===== config.mk =====
export PLATFORM = asap7
export DESIGN_NAME = load_store_unit_flat
export DESIGN_NICKNAME = d
export VERILOG_FILES = /design/src/rtl/lsu_pkg.sv /design/src/rtl/load_store_unit_if.sv /design/src/rtl/lsu_byte_lane.sv /design/src/rtl/load_store_unit.sv /design/src/flat_wrapper.sv
export SDC_FILE = /design/constraint.sdc
export NUM_CORES = 1
export LEC_CHECK = 0
export CELL_PAD_IN_SITES_DETAIL_PLACEMENT = 2
export CELL_PAD_IN_SITES_GLOBAL_PLACEMENT = 2
export CORE_ASPECT_RATIO = 0.6
export CORE_UTILIZATION = 37
export CORNER = WC
export CTS_BUF_LIST = BUFx4_ASAP7_75t_R BUFx8_ASAP7_75t_R
export CTS_CLUSTER_SIZE = 30
export DETAILED_ROUTE_END_ITERATION = 10
export DONT_BUFFER_PORTS = 1
export GPL_TIMING_DRIVEN = 1
export PLACE_DENSITY = 0.79
export SLEW_MARGIN = 20
export SYNTH_ARGS = -nofsm -noshare
export SYNTH_HDL_FRONTEND = slang
export SYNTH_SLANG_ARGS = --single-unit

===== constraint.sdc =====
# times in ps, capacitances in fF
create_clock -name clk -period 540 [get_ports clk]
set_clock_uncertainty 10 [all_clocks]
set_input_delay 27 -clock clk [delete_from_list [all_inputs] [get_ports clk]]
set_output_delay 27 -clock clk [all_outputs]
set_load 0.5 [all_outputs]

===== src/rtl/lsu_pkg.sv =====
// lsu_pkg: memory op encoding, FSM states and access-size helpers for the load/store unit.
package lsu_pkg;
  typedef enum logic [3:0] {
    LB = 4'd0, LBU = 4'd1, LH = 4'd2, LHU = 4'd3, LW = 4'd4, LWL = 4'd5, LWR = 4'd6,
    SB = 4'd8, SH = 4'd9, SW = 4'd10
  } mem_op_t;
  typedef enum logic [2:0] {S_IDLE, S_ERR, S_READ, S_WRITE, S_DONE} lsu_state_t;
  function automatic logic op_valid(logic [3:0] op);
    return op inside {LB, LBU, LH, LHU, LW, LWL, LWR, SB, SH, SW};
  endfunction
  // LWL/LWR stay inside the aligned word, so only the addressed byte needs range checking
  function automatic logic [2:0] op_size(logic [3:0] op);
    return (op inside {LH, LHU, SH}) ? 3'd2 : (op inside {LW, SW}) ? 3'd4 : 3'd1;
  endfunction
  function automatic logic is_store(logic [3:0] op);
    return op inside {SB, SH, SW};
  endfunction
endpackage


===== src/rtl/load_store_unit_if.sv =====
// load_store_unit_if: CPU request/response and data-memory port bundle of the load/store unit.
interface load_store_unit_if #(parameter int ADDR_W = 32) ();
  logic              req_valid;
  logic              req_ready;
  logic [3:0]        req_op;
  logic [ADDR_W-1:0] req_addr;
  logic [31:0]       req_store_data;
  logic [31:0]       req_rt_old;
  logic              resp_valid;
  logic [31:0]       resp_load_data;
  logic              resp_error;
  logic [ADDR_W-1:0] mem_address;
  logic              mem_read;
  logic              mem_write;
  logic              mem_clock_enable;
  logic [31:0]       mem_write_data;
  logic [31:0]       mem_read_data;
  modport slave (
    input  req_valid, req_op, req_addr, req_store_data, req_rt_old, mem_read_data,
    output req_ready, resp_valid, resp_load_data, resp_error,
           mem_address, mem_read, mem_write, mem_clock_enable, mem_write_data
  );
  modport master (
    output req_valid, req_op, req_addr, req_store_data, req_rt_old, mem_read_data,
    input  req_ready, resp_valid, resp_load_data, resp_error,
           mem_address, mem_read, mem_write, mem_clock_enable, mem_write_data
  );
endinterface


===== src/rtl/lsu_byte_lane.sv =====
// lsu_byte_lane: big-endian byte steering; load extract/extend, LWL/LWR merge and sub-word store merge.
module lsu_byte_lane import lsu_pkg::*; (
  input  mem_op_t     op_i,
  input  logic [1:0]  k_i,
  input  logic [31:0] word_i,
  input  logic [31:0] rt_old_i,
  input  logic [31:0] store_data_i,
  output logic [31:0] load_data_o,
  output logic [31:0] store_word_o
);
  logic [4:0]  ls, rs, hs;
  logic [7:0]  b;
  logic [15:0] h;
  always_comb begin
    ls = {k_i, 3'b000};
    rs = {~k_i, 3'b000};
    hs = {~k_i[1], 4'b0000};
    b = 8'(word_i >> rs);
    h = 16'(word_i >> hs);
    load_data_o = '0;
    store_word_o = word_i;
    case (op_i)
      LB:  load_data_o = {{24{b[7]}}, b};
      LBU: load_data_o = {24'b0, b};
      LH:  load_data_o = {{16{h[15]}}, h};
      LHU: load_data_o = {16'b0, h};
      LW:  load_data_o = word_i;
      LWL: load_data_o = (word_i << ls) | (rt_old_i & ~(32'hFFFF_FFFF << ls));
      LWR: load_data_o = (word_i >> rs) | (rt_old_i & ~(32'hFFFF_FFFF >> rs));
      SB:  store_word_o = (word_i & ~(32'hFF << rs)) | ({24'b0, store_data_i[7:0]} << rs);
      SH:  store_word_o = (word_i & ~(32'hFFFF << hs)) | ({16'b0, store_data_i[15:0]} << hs);
      SW:  store_word_o = store_data_i;
      default: ;
    endcase
  end
endmodule


===== src/rtl/load_store_unit.sv =====
// load_store_unit: MIPS load/store sequencer onto a word-wide big-endian data memory.
module load_store_unit import lsu_pkg::*; #(
  parameter int ADDR_W    = 32,
  parameter int MEM_BYTES = 4096
) (
  input logic clk,
  input logic reset,
  load_store_unit_if.slave bus
);
  lsu_state_t        state_q, state_d;
  mem_op_t           op_q, op_d;
  logic [ADDR_W-1:0] addr_q, addr_d;
  logic [31:0]       data_q, data_d, rt_q, rt_d, word_q, word_d, load_q, load_d;
  logic [31:0]       lane_load, lane_store;
  logic [ADDR_W:0]   last;
  logic [2:0]        sz;
  logic              req_err, rd, wr;
  always_comb begin
    sz = op_size(bus.req_op);
    last = {1'b0, bus.req_addr} + (ADDR_W+1)'(sz - 3'd1);
    req_err = !op_valid(bus.req_op) || (sz == 3'd2 && bus.req_addr[0]) ||
              (sz == 3'd4 && bus.req_addr[1:0] != 2'b00) || last >= (ADDR_W+1)'(MEM_BYTES);
  end
  // during READ the lane sees live memory data so loads resolve without an extra cycle
  lsu_byte_lane u_lane (
    .op_i(op_q), .k_i(addr_q[1:0]),
    .word_i(state_q == S_READ ? bus.mem_read_data : word_q),
    .rt_old_i(rt_q), .store_data_i(data_q),
    .load_data_o(lane_load), .store_word_o(lane_store)
  );
  always_comb begin
    state_d = state_q;
    op_d = op_q;
    addr_d = addr_q;
    data_d = data_q;
    rt_d = rt_q;
    word_d = word_q;
    load_d = load_q;
    case (state_q)
      S_IDLE: if (bus.req_valid) begin
        op_d = mem_op_t'(bus.req_op);
        addr_d = bus.req_addr;
        data_d = bus.req_store_data;
        rt_d = bus.req_rt_old;
        state_d = req_err ? S_ERR : (bus.req_op == SW) ? S_WRITE : S_READ;
        load_d = req_err ? '0 : load_q;
      end
      S_ERR: state_d = S_IDLE;
      S_READ: begin
        word_d = bus.mem_read_data;
        state_d = is_store(op_q) ? S_WRITE : S_DONE;
        load_d = is_store(op_q) ? load_q : lane_load;
      end
      S_WRITE: begin
        state_d = S_DONE;
        load_d = '0;
      end
      default: state_d = S_IDLE;
    endcase
  end
  always_ff @(posedge clk) begin
    if (!reset) begin
      state_q <= S_IDLE;
      op_q <= LB;
      addr_q <= '0;
      data_q <= '0;
      rt_q <= '0;
      word_q <= '0;
      load_q <= '0;
    end else begin
      state_q <= state_d;
      op_q <= op_d;
      addr_q <= addr_d;
      data_q <= data_d;
      rt_q <= rt_d;
      word_q <= word_d;
      load_q <= load_d;
    end
  end
  assign rd = state_q == S_READ;
  assign wr = state_q == S_WRITE && reset;
  assign bus.req_ready = state_q == S_IDLE;
  assign bus.resp_valid = state_q == S_ERR || state_q == S_DONE;
  assign bus.resp_error = state_q == S_ERR;
  assign bus.resp_load_data = load_q;
  assign bus.mem_address = {addr_q[ADDR_W-1:2], 2'b00};
  assign bus.mem_read = rd;
  assign bus.mem_write = wr;
  assign bus.mem_clock_enable = rd || wr;
  assign bus.mem_write_data = state_q == S_WRITE ? lane_store : '0;
endmodule


===== src/flat_wrapper.sv =====
// flat-port wrapper written by rule: the top's interface ports become plain ports
module load_store_unit_flat import lsu_pkg::*;
#(
  parameter int ADDR_W    = 32,
  parameter int MEM_BYTES = 4096
)
  (clk, reset, bus_req_valid, bus_req_op, bus_req_addr, bus_req_store_data, bus_req_rt_old, bus_mem_read_data, bus_req_ready, bus_resp_valid, bus_resp_load_data, bus_resp_error, bus_mem_address, bus_mem_read, bus_mem_write, bus_mem_clock_enable, bus_mem_write_data);
  load_store_unit_if #(.ADDR_W(ADDR_W)) bus_i ();
  input logic clk;
  input logic reset;
  input wire logic [$bits(bus_i.req_valid)-1:0] bus_req_valid;
  input wire logic [$bits(bus_i.req_op)-1:0] bus_req_op;
  input wire logic [$bits(bus_i.req_addr)-1:0] bus_req_addr;
  input wire logic [$bits(bus_i.req_store_data)-1:0] bus_req_store_data;
  input wire logic [$bits(bus_i.req_rt_old)-1:0] bus_req_rt_old;
  input wire logic [$bits(bus_i.mem_read_data)-1:0] bus_mem_read_data;
  output wire logic [$bits(bus_i.req_ready)-1:0] bus_req_ready;
  output wire logic [$bits(bus_i.resp_valid)-1:0] bus_resp_valid;
  output wire logic [$bits(bus_i.resp_load_data)-1:0] bus_resp_load_data;
  output wire logic [$bits(bus_i.resp_error)-1:0] bus_resp_error;
  output wire logic [$bits(bus_i.mem_address)-1:0] bus_mem_address;
  output wire logic [$bits(bus_i.mem_read)-1:0] bus_mem_read;
  output wire logic [$bits(bus_i.mem_write)-1:0] bus_mem_write;
  output wire logic [$bits(bus_i.mem_clock_enable)-1:0] bus_mem_clock_enable;
  output wire logic [$bits(bus_i.mem_write_data)-1:0] bus_mem_write_data;
  assign bus_i.req_valid = bus_req_valid;
  assign bus_i.req_op = bus_req_op;
  assign bus_i.req_addr = bus_req_addr;
  assign bus_i.req_store_data = bus_req_store_data;
  assign bus_i.req_rt_old = bus_req_rt_old;
  assign bus_i.mem_read_data = bus_mem_read_data;
  assign bus_req_ready = bus_i.req_ready;
  assign bus_resp_valid = bus_i.resp_valid;
  assign bus_resp_load_data = bus_i.resp_load_data;
  assign bus_resp_error = bus_i.resp_error;
  assign bus_mem_address = bus_i.mem_address;
  assign bus_mem_read = bus_i.mem_read;
  assign bus_mem_write = bus_i.mem_write;
  assign bus_mem_clock_enable = bus_i.mem_clock_enable;
  assign bus_mem_write_data = bus_i.mem_write_data;
  load_store_unit #(.ADDR_W(ADDR_W), .MEM_BYTES(MEM_BYTES)) u_core (.clk(clk), .reset(reset), .bus(bus_i));
endmodule

==> results of run 1 <==
==> final cells by class <==
cell class | count | share of cell area (%)
multi-input combinational | 874 | 46.0
tap | 151 | 2.19
clock inverter | 14 | 1.11
tie | 2 | 0.0434
inverter | 139 | 3.16
timing repair buffer | 508 | 21.7
clock buffer | 18 | 1.56
sequential | 167 | 24.2
==> worst max-delay path, cell delays in order (launching register included) <==
cell and delay [ps]:
DFFHQNx1 91, INVx2 18, OR3x1 58, INVx3 31, BUFx6f 39, BUFx3 32, NOR2x1 16, AO21x2 54
BUFx2 37, AO21x1 30, AO21x1 31, AO222x2 64, OA211x2 52, AO21x1 35
==> layer usage <==
layer / track usage [%] / up-vias / share of wire, %
M7: 0 / - / 0
M6: 0.451 / 2 / 0.36
M5: 3.18 / 10 / 3.5
M4: 8.45 / 255 / 16
M3: 25.7 / 1358 / 45
M2: 31.2 / 8868 / 36
M1: - / 5509 / -
==> flip-flops by register name (all words and copies together), names as in the netlist <==
| name | cells |
|---|---|
| u_core.addr_q | 32 |
| u_core.word_q | 32 |
| u_core.op_q | 4 |
| u_core.bus.resp_load_data | 32 |
| u_core.rt_q | 32 |
| u_core.data_q | 32 |
| u_core.state_q | 3 |
==> cell families after synthesis <==
group,after synthesis
buf+inv,412
fa+ha+maj,1
xor+xnor,9
flops,167
compound gates,503
simple gates,359
other cells,1
==> cell usage in the layout (no fill, tap or decap), types with 18 or more instances in the layout <==
| master | Yosys | routed |
|---|---|---|
| OA21x2 | 43 | 43 |
| OR3x1 | 25 | 25 |
| DFFHQNx1 | 167 | 165 |
| BUFx2 | 249 | 401 |
| BUFx6f | 5 | 47 |
| AO21x2 | 1 | 18 |
| AND3x1 | 28 | 28 |
| AO32x1 | 36 | 36 |
| AO21x1 | 159 | 144 |
| AND2x2 | 104 | 99 |
| NAND2x1 | 89 | 84 |
| NOR2x1 | 44 | 35 |
| BUFx3 | 18 | 43 |
| AND4x1 | 31 | 30 |
| BUFx8 | 0 | 21 |
| OA211x2 | 176 | 176 |
| INVx1 | 136 | 127 |
==> worst max path at each step <==
| stage | endpoint | slack (ps) |
|---|---|---|
| after floorplan | u_core.bus.resp_load_data[16]$_SDFFE_PN0P_ | -27 |
| after global placement | u_core.bus.resp_load_data[5]$_SDFFE_PN0P_ | -21 |
| after detailed placement | u_core.bus.resp_load_data[24]$_SDFFE_PN0P_ | -34 |
| after CTS | bus_mem_write_data[14] | -50 |
| after global routing | bus_mem_write_data[11] | -86 |
| final | u_core.bus.resp_load_data[22]$_SDFFE_PN0P_ | -73 |
==> stage by stage <==
| stage | TNS [ps] | worst slack, ps |
|---|---|---|
| 2_1_floorplan | -474 | -26.8 |
| 3_3_place_gp | -548 | -20.9 |
| 3_5_place_dp | -850 | -34.2 |
| 4_1_cts | -1678 | -50.2 |
| 5_1_grt | -3587 | -85.7 |
| 6_report | -2804 | -72.9 |
==> report_power, final <==
part           internal [W]  switching [W]  leakage [nW]  total [W]
logic             0.0000866      0.0000811          2530   0.000170
registers          0.000304      0.0000121           452   0.000316
clock network      0.000101       0.000127          82.9   0.000229
==> timing repair <==
action / CTS / global route
setup buffers: 43 / 29
cloned: 6 / 2
pin swaps: 40 / 43
endpoints found under the setup margin: 57 / 65
endpoints found under the hold margin: 167 / 5
hold buffers: 307 / 5
==> qor.yml, run 1 <==
fillCellCount: 2901
rsz0062_at_grt: "yes"
synthArstFlopShare_pct: 0
cp_max_fo: 8
cts-root-buf: "BUFx8"
grt_pass1_vias: 14506
wl_m4_um: 1050
period_share_pct: 114
yosys.area_share.simple_pct: 19.6
die_area_um2: 542
synth_area_um2: 166
fin_ws_ps: -72.9
worstReg2RegStart: "u_core.state_q[2]$_SDFFE_PN0P_"
max_freq_ghz: 1.63
synth.distinct_cells: 45
slew_headroom_pct: 31.3
cts_max_level: 4
synth-compound-area-share_pct: 34.1
cap_violations: 0
grt_start_max_net_pins: 175
antenna_cells: 0
cp-startpoint: "u_core.state_q[2]$_SDFFE_PN0P_"
vdd_ir_drop_max_v: 0.00164
slew_viol_final: 0
worst_r2r_endpoint: "u_core.bus.resp_load_data[22]$_SDFFE_PN0P_"
register_area_um2: 48.7
clock_path_buffers: 2
worst_pin_slew_ps: 220
via_per_inst: 8.54
synth_fa_ha_area_share_pct: 0.0788
r2r_slack_ps: -73
wire_per_inst_um: 3.60
die_y_um: 18.4
start_kind: "flip-flop"
synth_area_leaders: "DFFHQNx1, OA211x2, BUFx2"
io-pin-count: 237
ys_top_cells_by_count: "BUFx2, OA211x2, DFFHQNx1, AO21x1, INVx1"
post-route-min-period_ps: 613
end_kind: "flip-flop"
drc: 0
drt_iter0_markers: 453
synth_comb_area_leader: "compound AO/OA/AOI/OAI gates"
netlist.area_leader.share_pct: 29.2
final-hold-violation-count: 0
holdPathEnd: "u_core.op_q[3]$_SDFFE_PN0P_"
dpl_cell_area_um2: 161
synth_top_area_cell: "DFFHQNx1"
cts.sinks: 167
synth_seq_cells: 167
critPathRequiredTime_ps: 623
track_usage_pct: 14.0
grt_pass1_wl_um: 9160
finalInstanceArea_um2: 201
drt-m2-wl_um: 2410
yosysMostFrequentCell: "BUFx2"
min_from: "bus_req_op[3]"
io_buffers: 0
syn_area_per_cell_um2: 0.115
fp.coreArea_um2: 443
place.gp.congestion: 0.648
critPathKind: "flip-flop to flip-flop"
syn2layout_area_growth_pct: 21.0
multi_input_area_um2: 92.7
crit_arrival_ps: 696
rows: 60
utilization_pct: 45.5
holdWs_ps: 1.14
instances_no_fill: 1873
dp_hpwl_um: 4260
min_path_cells: 3
netlist_instances: 1452
status: "complete, but fails checks"
clk_latency_ps: 106
path_clk_slew_ps: 29
synth-main-ff-cell: "DFFHQNx1"
setup_viol: 64
cts_tree: "built"
place_inst: 1452
ys_seq_area_share_pct: 29.2
overflow: 0
total_power_w: 0.000715
drive_gt1_share_pct: 56.4
die_x_um: 29.4
powerDensity_nw_per_um2: 3550
synth_warnings: 1
routed_wl_um: 6740
numCtsBuffers: 17
synth_xor_xnor_area_share_pct: 0.884
ant_nets: 0
start_util_pct: 37.6
leakage_nw: 3060
reg2regPathDepth: 13
hold_class: "input port to flip-flop"
layout.nets: 1844
num_vias: 16002
wl_m3_um: 3010
dr.pass1.iters: 5
violations: "negative setup slack"
Power figures use the tool's default switching activity.
==> inputs of run 2 (changes only) <==
--- a/config.mk
+++ b/config.mk
@@ -5,6 +5,7 @@
 export SDC_FILE = /design/constraint.sdc
 export NUM_CORES = 1
 export LEC_CHECK = 0
+export ABC_AREA = 1
 export CELL_PAD_IN_SITES_DETAIL_PLACEMENT = 2
 export CELL_PAD_IN_SITES_GLOBAL_PLACEMENT = 2
 export CORE_ASPECT_RATIO = 0.6
==> run 2 against run 1 <==
Against the previous run:
- the run still ends with negative setup slack unresolved
- non-clock buffer count is 59 higher
- worst setup slack improved by 5.1 ps
- sequential share of layout area fell by 1.3 points
- via count up 4.6%
- total power up 3.5%
- sequential power about the same
- register-to-register slack better by 5 ps
- flip-flop and latch count did not move
- critical path depth is 2 higher
- area after synthesis rose by 0.14%
- critical path type unchanged
- largest cell class unchanged
==> qor.yml, run 2 <==
die_x_um: 29.4
slowest_stage: "DFFHQNx1"
r2r_slack_ps: -68
antenna_cells: 0
cp_max_fo: 5
track_usage_pct: 15.7
num_vias: 16742
numCtsBuffers: 17
final_common_cell: "BUFx2"
synth-main-ff-cell: "DFFHQNx1"
post-route-min-period_ps: 608
fin_ws_ps: -67.8
p_int_w: 0.000495
cp-endpoint: "u_core.bus.resp_load_data[15]$_SDFFE_PN0P_"
yosysMostFrequentCell: "OA21x2"
grt_pass1_vias: 15250
slowest_delay_ps: 88
synth_top_area_cell: "DFFHQNx1"
dp_hpwl_um: 4640
path_cells: "INVx1, AND3x4, BUFx12f, BUFx4f, NAND2x2, OAI21x1, BUFx3, BUFx6f, NOR2x1, AO21x1, NOR2x1, OA21x2, OR4x1, OAI21x1, AOI21x1"
status: "complete, but fails checks"
cts.sinks: 167
cp_top_family: "simple AND/OR/NAND/NOR gates"
synth.distinct_cells: 41
dr.pass1.iters: 5
power_frac_clock_pct: 31.1
switching_share_pct: 32.8
violations: "negative setup slack"
io_buffers: 0
critPathRequiredTime_ps: 616
synth_seq_cells: 167
critPathKind: "flip-flop to flip-flop"
slew_headroom_pct: 31.0
overflow: 0
synthArstFlopShare_pct: 0
start_util_pct: 37.6
p_comb_share_pct: 26.2
worstReg2RegStart: "u_core.state_q[1]$_SDFFE_PN0P_"
clock_path_buffers: 2
cts_tree: "built"
worst_pin_slew_ps: 221
powerDensity_nw_per_um2: 3480
setup_viol: 64
path_clk_slew_ps: 31
wire_per_inst_um: 3.73
drt_iter0_markers: 357
grt_pass1_wl_um: 10200
grt_start_max_net_pins: 112
die_area_um2: 542
reg2regPathDepth: 15
worst_r2r_endpoint: "u_core.bus.resp_load_data[15]$_SDFFE_PN0P_"
start_kind: "flip-flop"
seq_power_share_pct: 42.6
io-pin-count: 237
preCtsSetupSlack_ps: -27.4
cp_num_cells: 15
clk_latency_ps: 100
end_kind: "flip-flop"
vdd_ir_drop_max_v: 0.00178
rsz0062_at_grt: "yes"
switchingPower_w: 0.000242
crit_arrival_ps: 684
drc: 0
period_share_pct: 113
holdWs_ps: 2.11
slew_viol_final: 0
ant_nets: 0
max_freq_ghz: 1.65
die_y_um: 18.4
final-hold-violation-count: 0
ys_top_cells_by_count: "OA21x2, INVx1, DFFHQNx1, BUFx2, NOR2x1"
drive_gt1_share_pct: 51.5
netlist.area_leader.share_pct: 29.2
min_from: "bus_req_addr[17]"
routed_wl_um: 7660
most-common-layout-cells: "BUFx2, OA21x2, DFFHQNx1"
synth_area_um2: 167
cap_violations: 0
synth_area_leaders: "DFFHQNx1, OA21x2, BUFx2"
hold_class: "input port to flip-flop"
cp-startpoint: "u_core.state_q[1]$_SDFFE_PN0P_"
syn2layout_area_growth_pct: 27.5
via_per_inst: 8.16
fp.coreArea_um2: 444
syn_area_per_cell_um2: 0.115
netlist_instances: 1451
layout.nets: 2022
synth_warnings: 1
place.gp.congestion: 0.682
finalSetupTns_ps: -2557
cts-root-buf: "BUFx8"
cts_max_level: 4
leakage_nw: 3050
cp_num_buf_inv: 5
rows: 60
ys_seq_area_share_pct: 29.2
## run 2: changes by cell type in the layout (fill, tap and decap cells not counted), moves of 51 or more
| cell | previous run | this run |
|---|---|---|
| AND2x2 | 99 | 48 |
| OAI21x1 | 8 | 80 |
| BUFx2 | 401 | 483 |
| OA21x2 | 43 | 225 |
| AOI21x1 | 14 | 67 |
| NOR2x1 | 35 | 104 |
| OA211x2 | 176 | 23 |
## run 2: logic make-up (layout without fill, tap and decap cells)
kind of cell	after synthesis	count (layout)	share of synthesized area (%)
buf+inv	341	789	12.1
xor+xnor	13	13	1.29
simple gates	346	346	19.6
compound gates	583	583	37.7
other cells	1	2	0.0262
flops	167	167	29.2
## run 2: worst min path at each step
stage | endpoint | cells past startpoint
3_5_place_dp | u_core.data_q[20]$_SDFFE_PN0P_ | 1
4_1_cts | u_core.rt_q[20]$_SDFFE_PN0P_ | 3
3_3_place_gp | u_core.data_q[27]$_SDFFE_PN0P_ | 1
5_1_grt | u_core.addr_q[31]$_SDFFE_PN0P_ | 4
2_1_floorplan | u_core.addr_q[0]$_SDFFE_PN0P_ | 1
6_report | u_core.state_q[0]$_SDFFE_PN0P_ | 6
## run 2: worst reg2reg max path, stage by stage, from the launching register on
cell,delay [ps]
DFFHQNx1,88
INVx1,26
AND3x4,50
BUFx12f,34
BUFx4f,33
NAND2x2,16
OAI21x1,22
BUFx3,33
BUFx6f,27
NOR2x1,17
AO21x1,43
NOR2x1,29
OA21x2,42
OR4x1,77
OAI21x1,29
AOI21x1,18
## run 2: cell type report
type	count	area [µm²]
clock inverter	14	2.20
inverter	190	8.88
tap	151	4.40
clock buffer	18	3.08
multi-input combinational	942	99.5
tie	2	0.0875
fill	3069	231
timing repair buffer	567	45.6
sequential	167	48.7
## run 2: power groups by stage
stage	Clock, W	Sequential [W]	Combinational [W]
6_report	0.000231	0.000316	0.000194
5_1_grt	0.000239	0.000316	0.000198
4_1_cts	0.000226	0.000315	0.000178
3_5_place_dp	0	0.000325	0.000131
3_3_place_gp	0	0.000325	0.000129
2_1_floorplan	0	0.000324	0.000124
## run 2: stage by stage
step / total power [W] / instance area, µm² / utilization [%] / instances
2_1_floorplan: 0.000447 / 167 / - / 1452
3_3_place_gp: 0.000454 / 171 / 38.6 / 1593
5_1_grt: 0.000753 / 213 / 47.9 / 2051
6_report: 0.000740 / 213 / 47.9 / 2051
3_5_place_dp: 0.000456 / 171 / 38.6 / 1593
4_1_cts: 0.000718 / 207 / 46.7 / 1994
## run 2: timing repair
| item | 4_1_cts | 5_1_grt |
|---|---|---|
| setup buffers | 41 | 21 |
| pin swaps | 17 | 16 |
| cloned | 5 | 2 |
| hold buffers | 333 | 35 |
| endpoints found under the setup margin | 56 | 64 |
| endpoints found under the hold margin | 128 | 35 |
## run 2: per-layer routing
layer	global-route usage [%]	wire (µm)
M2	33.2	2600
M7	0	0
M4	9.32	1170
M6	0	8
M3	30.8	3590
M5	3.56	294
==> inputs of run 3 (changes only) <==
--- a/config.mk
+++ b/config.mk
@@ -16,8 +16,11 @@
 export DETAILED_ROUTE_END_ITERATION = 10
 export DONT_BUFFER_PORTS = 1
 export GPL_TIMING_DRIVEN = 1
-export PLACE_DENSITY = 0.79
+export PLACE_DENSITY = 0.78
+export REMOVE_ABC_BUFFERS = 1
 export SLEW_MARGIN = 20
 export SYNTH_ARGS = -nofsm -noshare
 export SYNTH_HDL_FRONTEND = slang
+export SYNTH_HIERARCHICAL = 1
+export SYNTH_MINIMUM_KEEP_SIZE = 0
 export SYNTH_SLANG_ARGS = --single-unit
==> run 3 against run 2 <==
Against the previous run:
- total power is 3.7% higher
- final area is 23% higher
- via count is 15% higher
- largest power group unchanged
- the flow still finishes with violations (negative setup slack)
- highest routed layer is now M7
- clock-buffer cell count is 4 higher
- critical path type unchanged
- critical endpoint is now u_core/bus.resp_load_data[28]$_SDFFE_PN0P_
==> qor.yml, run 3 <==
die_area_um2: 658
netlist.area_leader.share_pct: 23.7
dp_hpwl_um: 4800
clock_path_buffers: 2
cp_max_fo: 6
final-hold-violation-count: 0
post-route-min-period_ps: 640
antenna_cells: 0
synth-main-ff-cell: "DFFHQNx1"
synth.distinct_cells: 38
slew_headroom_pct: 35.0
start_kind: "flip-flop"
synth_area_leaders: "DFFHQNx1, OA21x2, NAND2x1"
routed_wl_um: 8570
critPathKind: "flip-flop to flip-flop"
syn2layout_area_growth_pct: 27.0
powerDensity_nw_per_um2: 2940
period_share_pct: 118
wl_m3_um: 4360
ys_seq_area_share_pct: 23.7
cap_violations: 0
fp.coreArea_um2: 550
ys_top_cells_by_count: "INVx1, OA21x2, NAND2x1, NOR2x1, DFFHQNx1"
die_x_um: 32.4
wl_m4_um: 834
max_freq_ghz: 1.56
synthArstFlopShare_pct: 0
clk_latency_ps: 100
setup_viol: 65
drive_gt1_share_pct: 48.9
final_common_cell: "BUFx2"
vdd_ir_drop_max_v: 0.00170
slowest_delay_ps: 87
violations: "negative setup slack"
holdWs_ps: 4.75
via_per_inst: 7.68
drt_iter0_markers: 284
p_int_w: 0.000506
leakage_nw: 3880
syn_area_per_cell_um2: 0.113
drt-m2-wl_um: 3020
cp_num_buf_inv: 4
preCtsSetupSlack_ps: -60.3
synth_area_um2: 206
synth_seq_cells: 167
status: "complete, but fails checks"
track_usage_pct: 14.4
rows: 67
wire_per_inst_um: 3.41
cts-root-buf: "BUFx8"
yosysMostFrequentCell: "INVx1"
cts.sinks: 167
end_kind: "flip-flop"
slowest_stage: "DFFHQNx1"
io-pin-count: 237
grt_start_max_net_pins: 89
p_comb_share_pct: 29.6
layout.nets: 2469
synth_top_area_cell: "DFFHQNx1"
cts_tree: "built"
critPathRequiredTime_ps: 602
netlist_instances: 1813
synth_warnings: 34
highest_layer: "M7"
die_y_um: 20.3
ant_nets: 0
fillCellCount: 3733
cp_top_family: "simple AND/OR/NAND/NOR gates"
switching_share_pct: 33.6
crit_arrival_ps: 702
start_util_pct: 37.4
grt_pass1_vias: 18499
path_cells: "INVx1, NOR2x1, AND2x4, BUFx12f, BUFx12f, NOR2x2, AO21x1, AND2x4, OAI21x1, NAND2x1, AOI21x1, BUFx3, NAND2x1, AND3x1, NAND3x1, AOI21x1"
multi_input_area_um2: 134
rsz0062_at_grt: "yes"
hold_class: "input port to flip-flop"
numCtsBuffers: 17
switchingPower_w: 0.000258
register_area_um2: 48.7
fin_ws_ps: -99.8
num_vias: 19314
slew_viol_final: 0
cts_max_level: 4
dr.pass1.iters: 4
most-common-layout-cells: "BUFx2, OA21x2, NAND2x1"
worst_pin_slew_ps: 208
grt_pass1_wl_um: 11500
place.gp.congestion: 0.605
power_frac_clock_pct: 29.8
drc: 0
path_clk_slew_ps: 32
overflow: 0
seq_power_share_pct: 40.7
io_buffers: 0
-- run 3: cell count changes in the layout (fill, tap and decap cells not counted), sizes merged, moves of 28 or more --
cell / previous run / this run
AND3: 37 / 88
OAI21: 80 / 108
BUF: 585 / 694
NAND3: 15 / 77
NAND2: 100 / 237
AOI21: 67 / 111
NOR2: 117 / 187
AO21: 111 / 45
INV: 200 / 247
AO221: 28 / 0
-- run 3: power by group through the flow --
stage / combinational, W / sequential, W / clock [W]
6_report: 0.000227 / 0.000312 / 0.000229
3_5_place_dp: 0.000160 / 0.000321 / 0
2_1_floorplan: 0.000127 / 0.000321 / 0
4_1_cts: 0.000209 / 0.000311 / 0.000226
5_1_grt: 0.000233 / 0.000312 / 0.000238
3_3_place_gp: 0.000158 / 0.000321 / 0
-- run 3: what timing repair did --
| item | in CTS | in global routing |
|---|---|---|
| setup buffers | 61 | 52 |
| endpoints found under the setup margin | 68 | 99 |
| pin swaps | 54 | 85 |
| cloned | 5 | 0 |
| hold buffers | 360 | 11 |
| endpoints found under the hold margin | 135 | 11 |
-- run 3: stage by stage --
| stage | util, % | std cells | setup TNS, ps | total power (W) | cell area, µm² |
|---|---|---|---|---|---|
| 4_1_cts | 45.8 | 2455 | -3859 | 0.000746 | 252 |
| 6_report | 47.5 | 2515 | -4827 | 0.000767 | 261 |
| 5_1_grt | 47.5 | 2515 | -6279 | 0.000783 | 261 |
| 3_3_place_gp | 38.5 | 1997 | -1417 | 0.000478 | 212 |
| 3_5_place_dp | 38.5 | 1997 | -1737 | 0.000481 | 212 |
| 2_1_floorplan | - | 1643 | -153011 | 0.000448 | 191 |
-- run 3: final timing paths --
| check | slack, ps | endpoint | depth (start not counted) | startpoint |
|---|---|---|---|---|
| setup / recovery | -100 | u_core/bus.resp_load_data[28]$_SDFFE_PN0P_ | 16 | u_core/state_q[2]$_SDFFE_PN0P_ |
| hold reg to reg | 88 | u_core/bus.resp_load_data[5]$_SDFFE_PN0P_ | 3 | u_core/bus.resp_load_data[5]$_SDFFE_PN0P_ |
| hold / removal | 5 | u_core/addr_q[5]$_SDFFE_PN0P_ | 4 | bus_req_addr[5] |
| setup reg to reg | -100 | u_core/bus.resp_load_data[28]$_SDFFE_PN0P_ | 16 | u_core/state_q[2]$_SDFFE_PN0P_ |
-- run 3: cells by family (layout without fill, tap and decap cells) --
kind of cell / count (synthesis) / in the layout / synth area share (%)
compound gates: 540 / 540 / 29.4
other cells: 1 / 2 / 0.0213
simple gates: 693 / 693 / 34.0
xor+xnor: 4 / 4 / 0.326
buf+inv: 408 / 941 / 12.5
flops: 167 / 167 / 23.7
-- run 3: layout make-up --
| class | instances | area share (%) |
|---|---|---|
| Tap cell | 168 | 1.88 |
| Clock buffer | 22 | 1.36 |
| Inverter | 237 | 4.42 |
| Sequential cell | 167 | 18.6 |
| Clock inverter | 10 | 0.340 |
| Timing Repair Buffer | 672 | 22.1 |
| Multi-Input combinational cell | 1237 | 51.3 |
| Tie cell | 2 | 0.0335 |
-- run 3: worst min-delay path, stage by stage --
cell and delay, ps:
BUFx2 23, BUFx2 27, OA21x2 34, BUFx2 26
-- run 3: metal layers --
layer  GRT usage, %  vias up
M7                0        -
M6                0        2
M5             3.49        2
M4             4.30      253
M3             30.4     1259
M2             31.6    10918
M1                -     6880
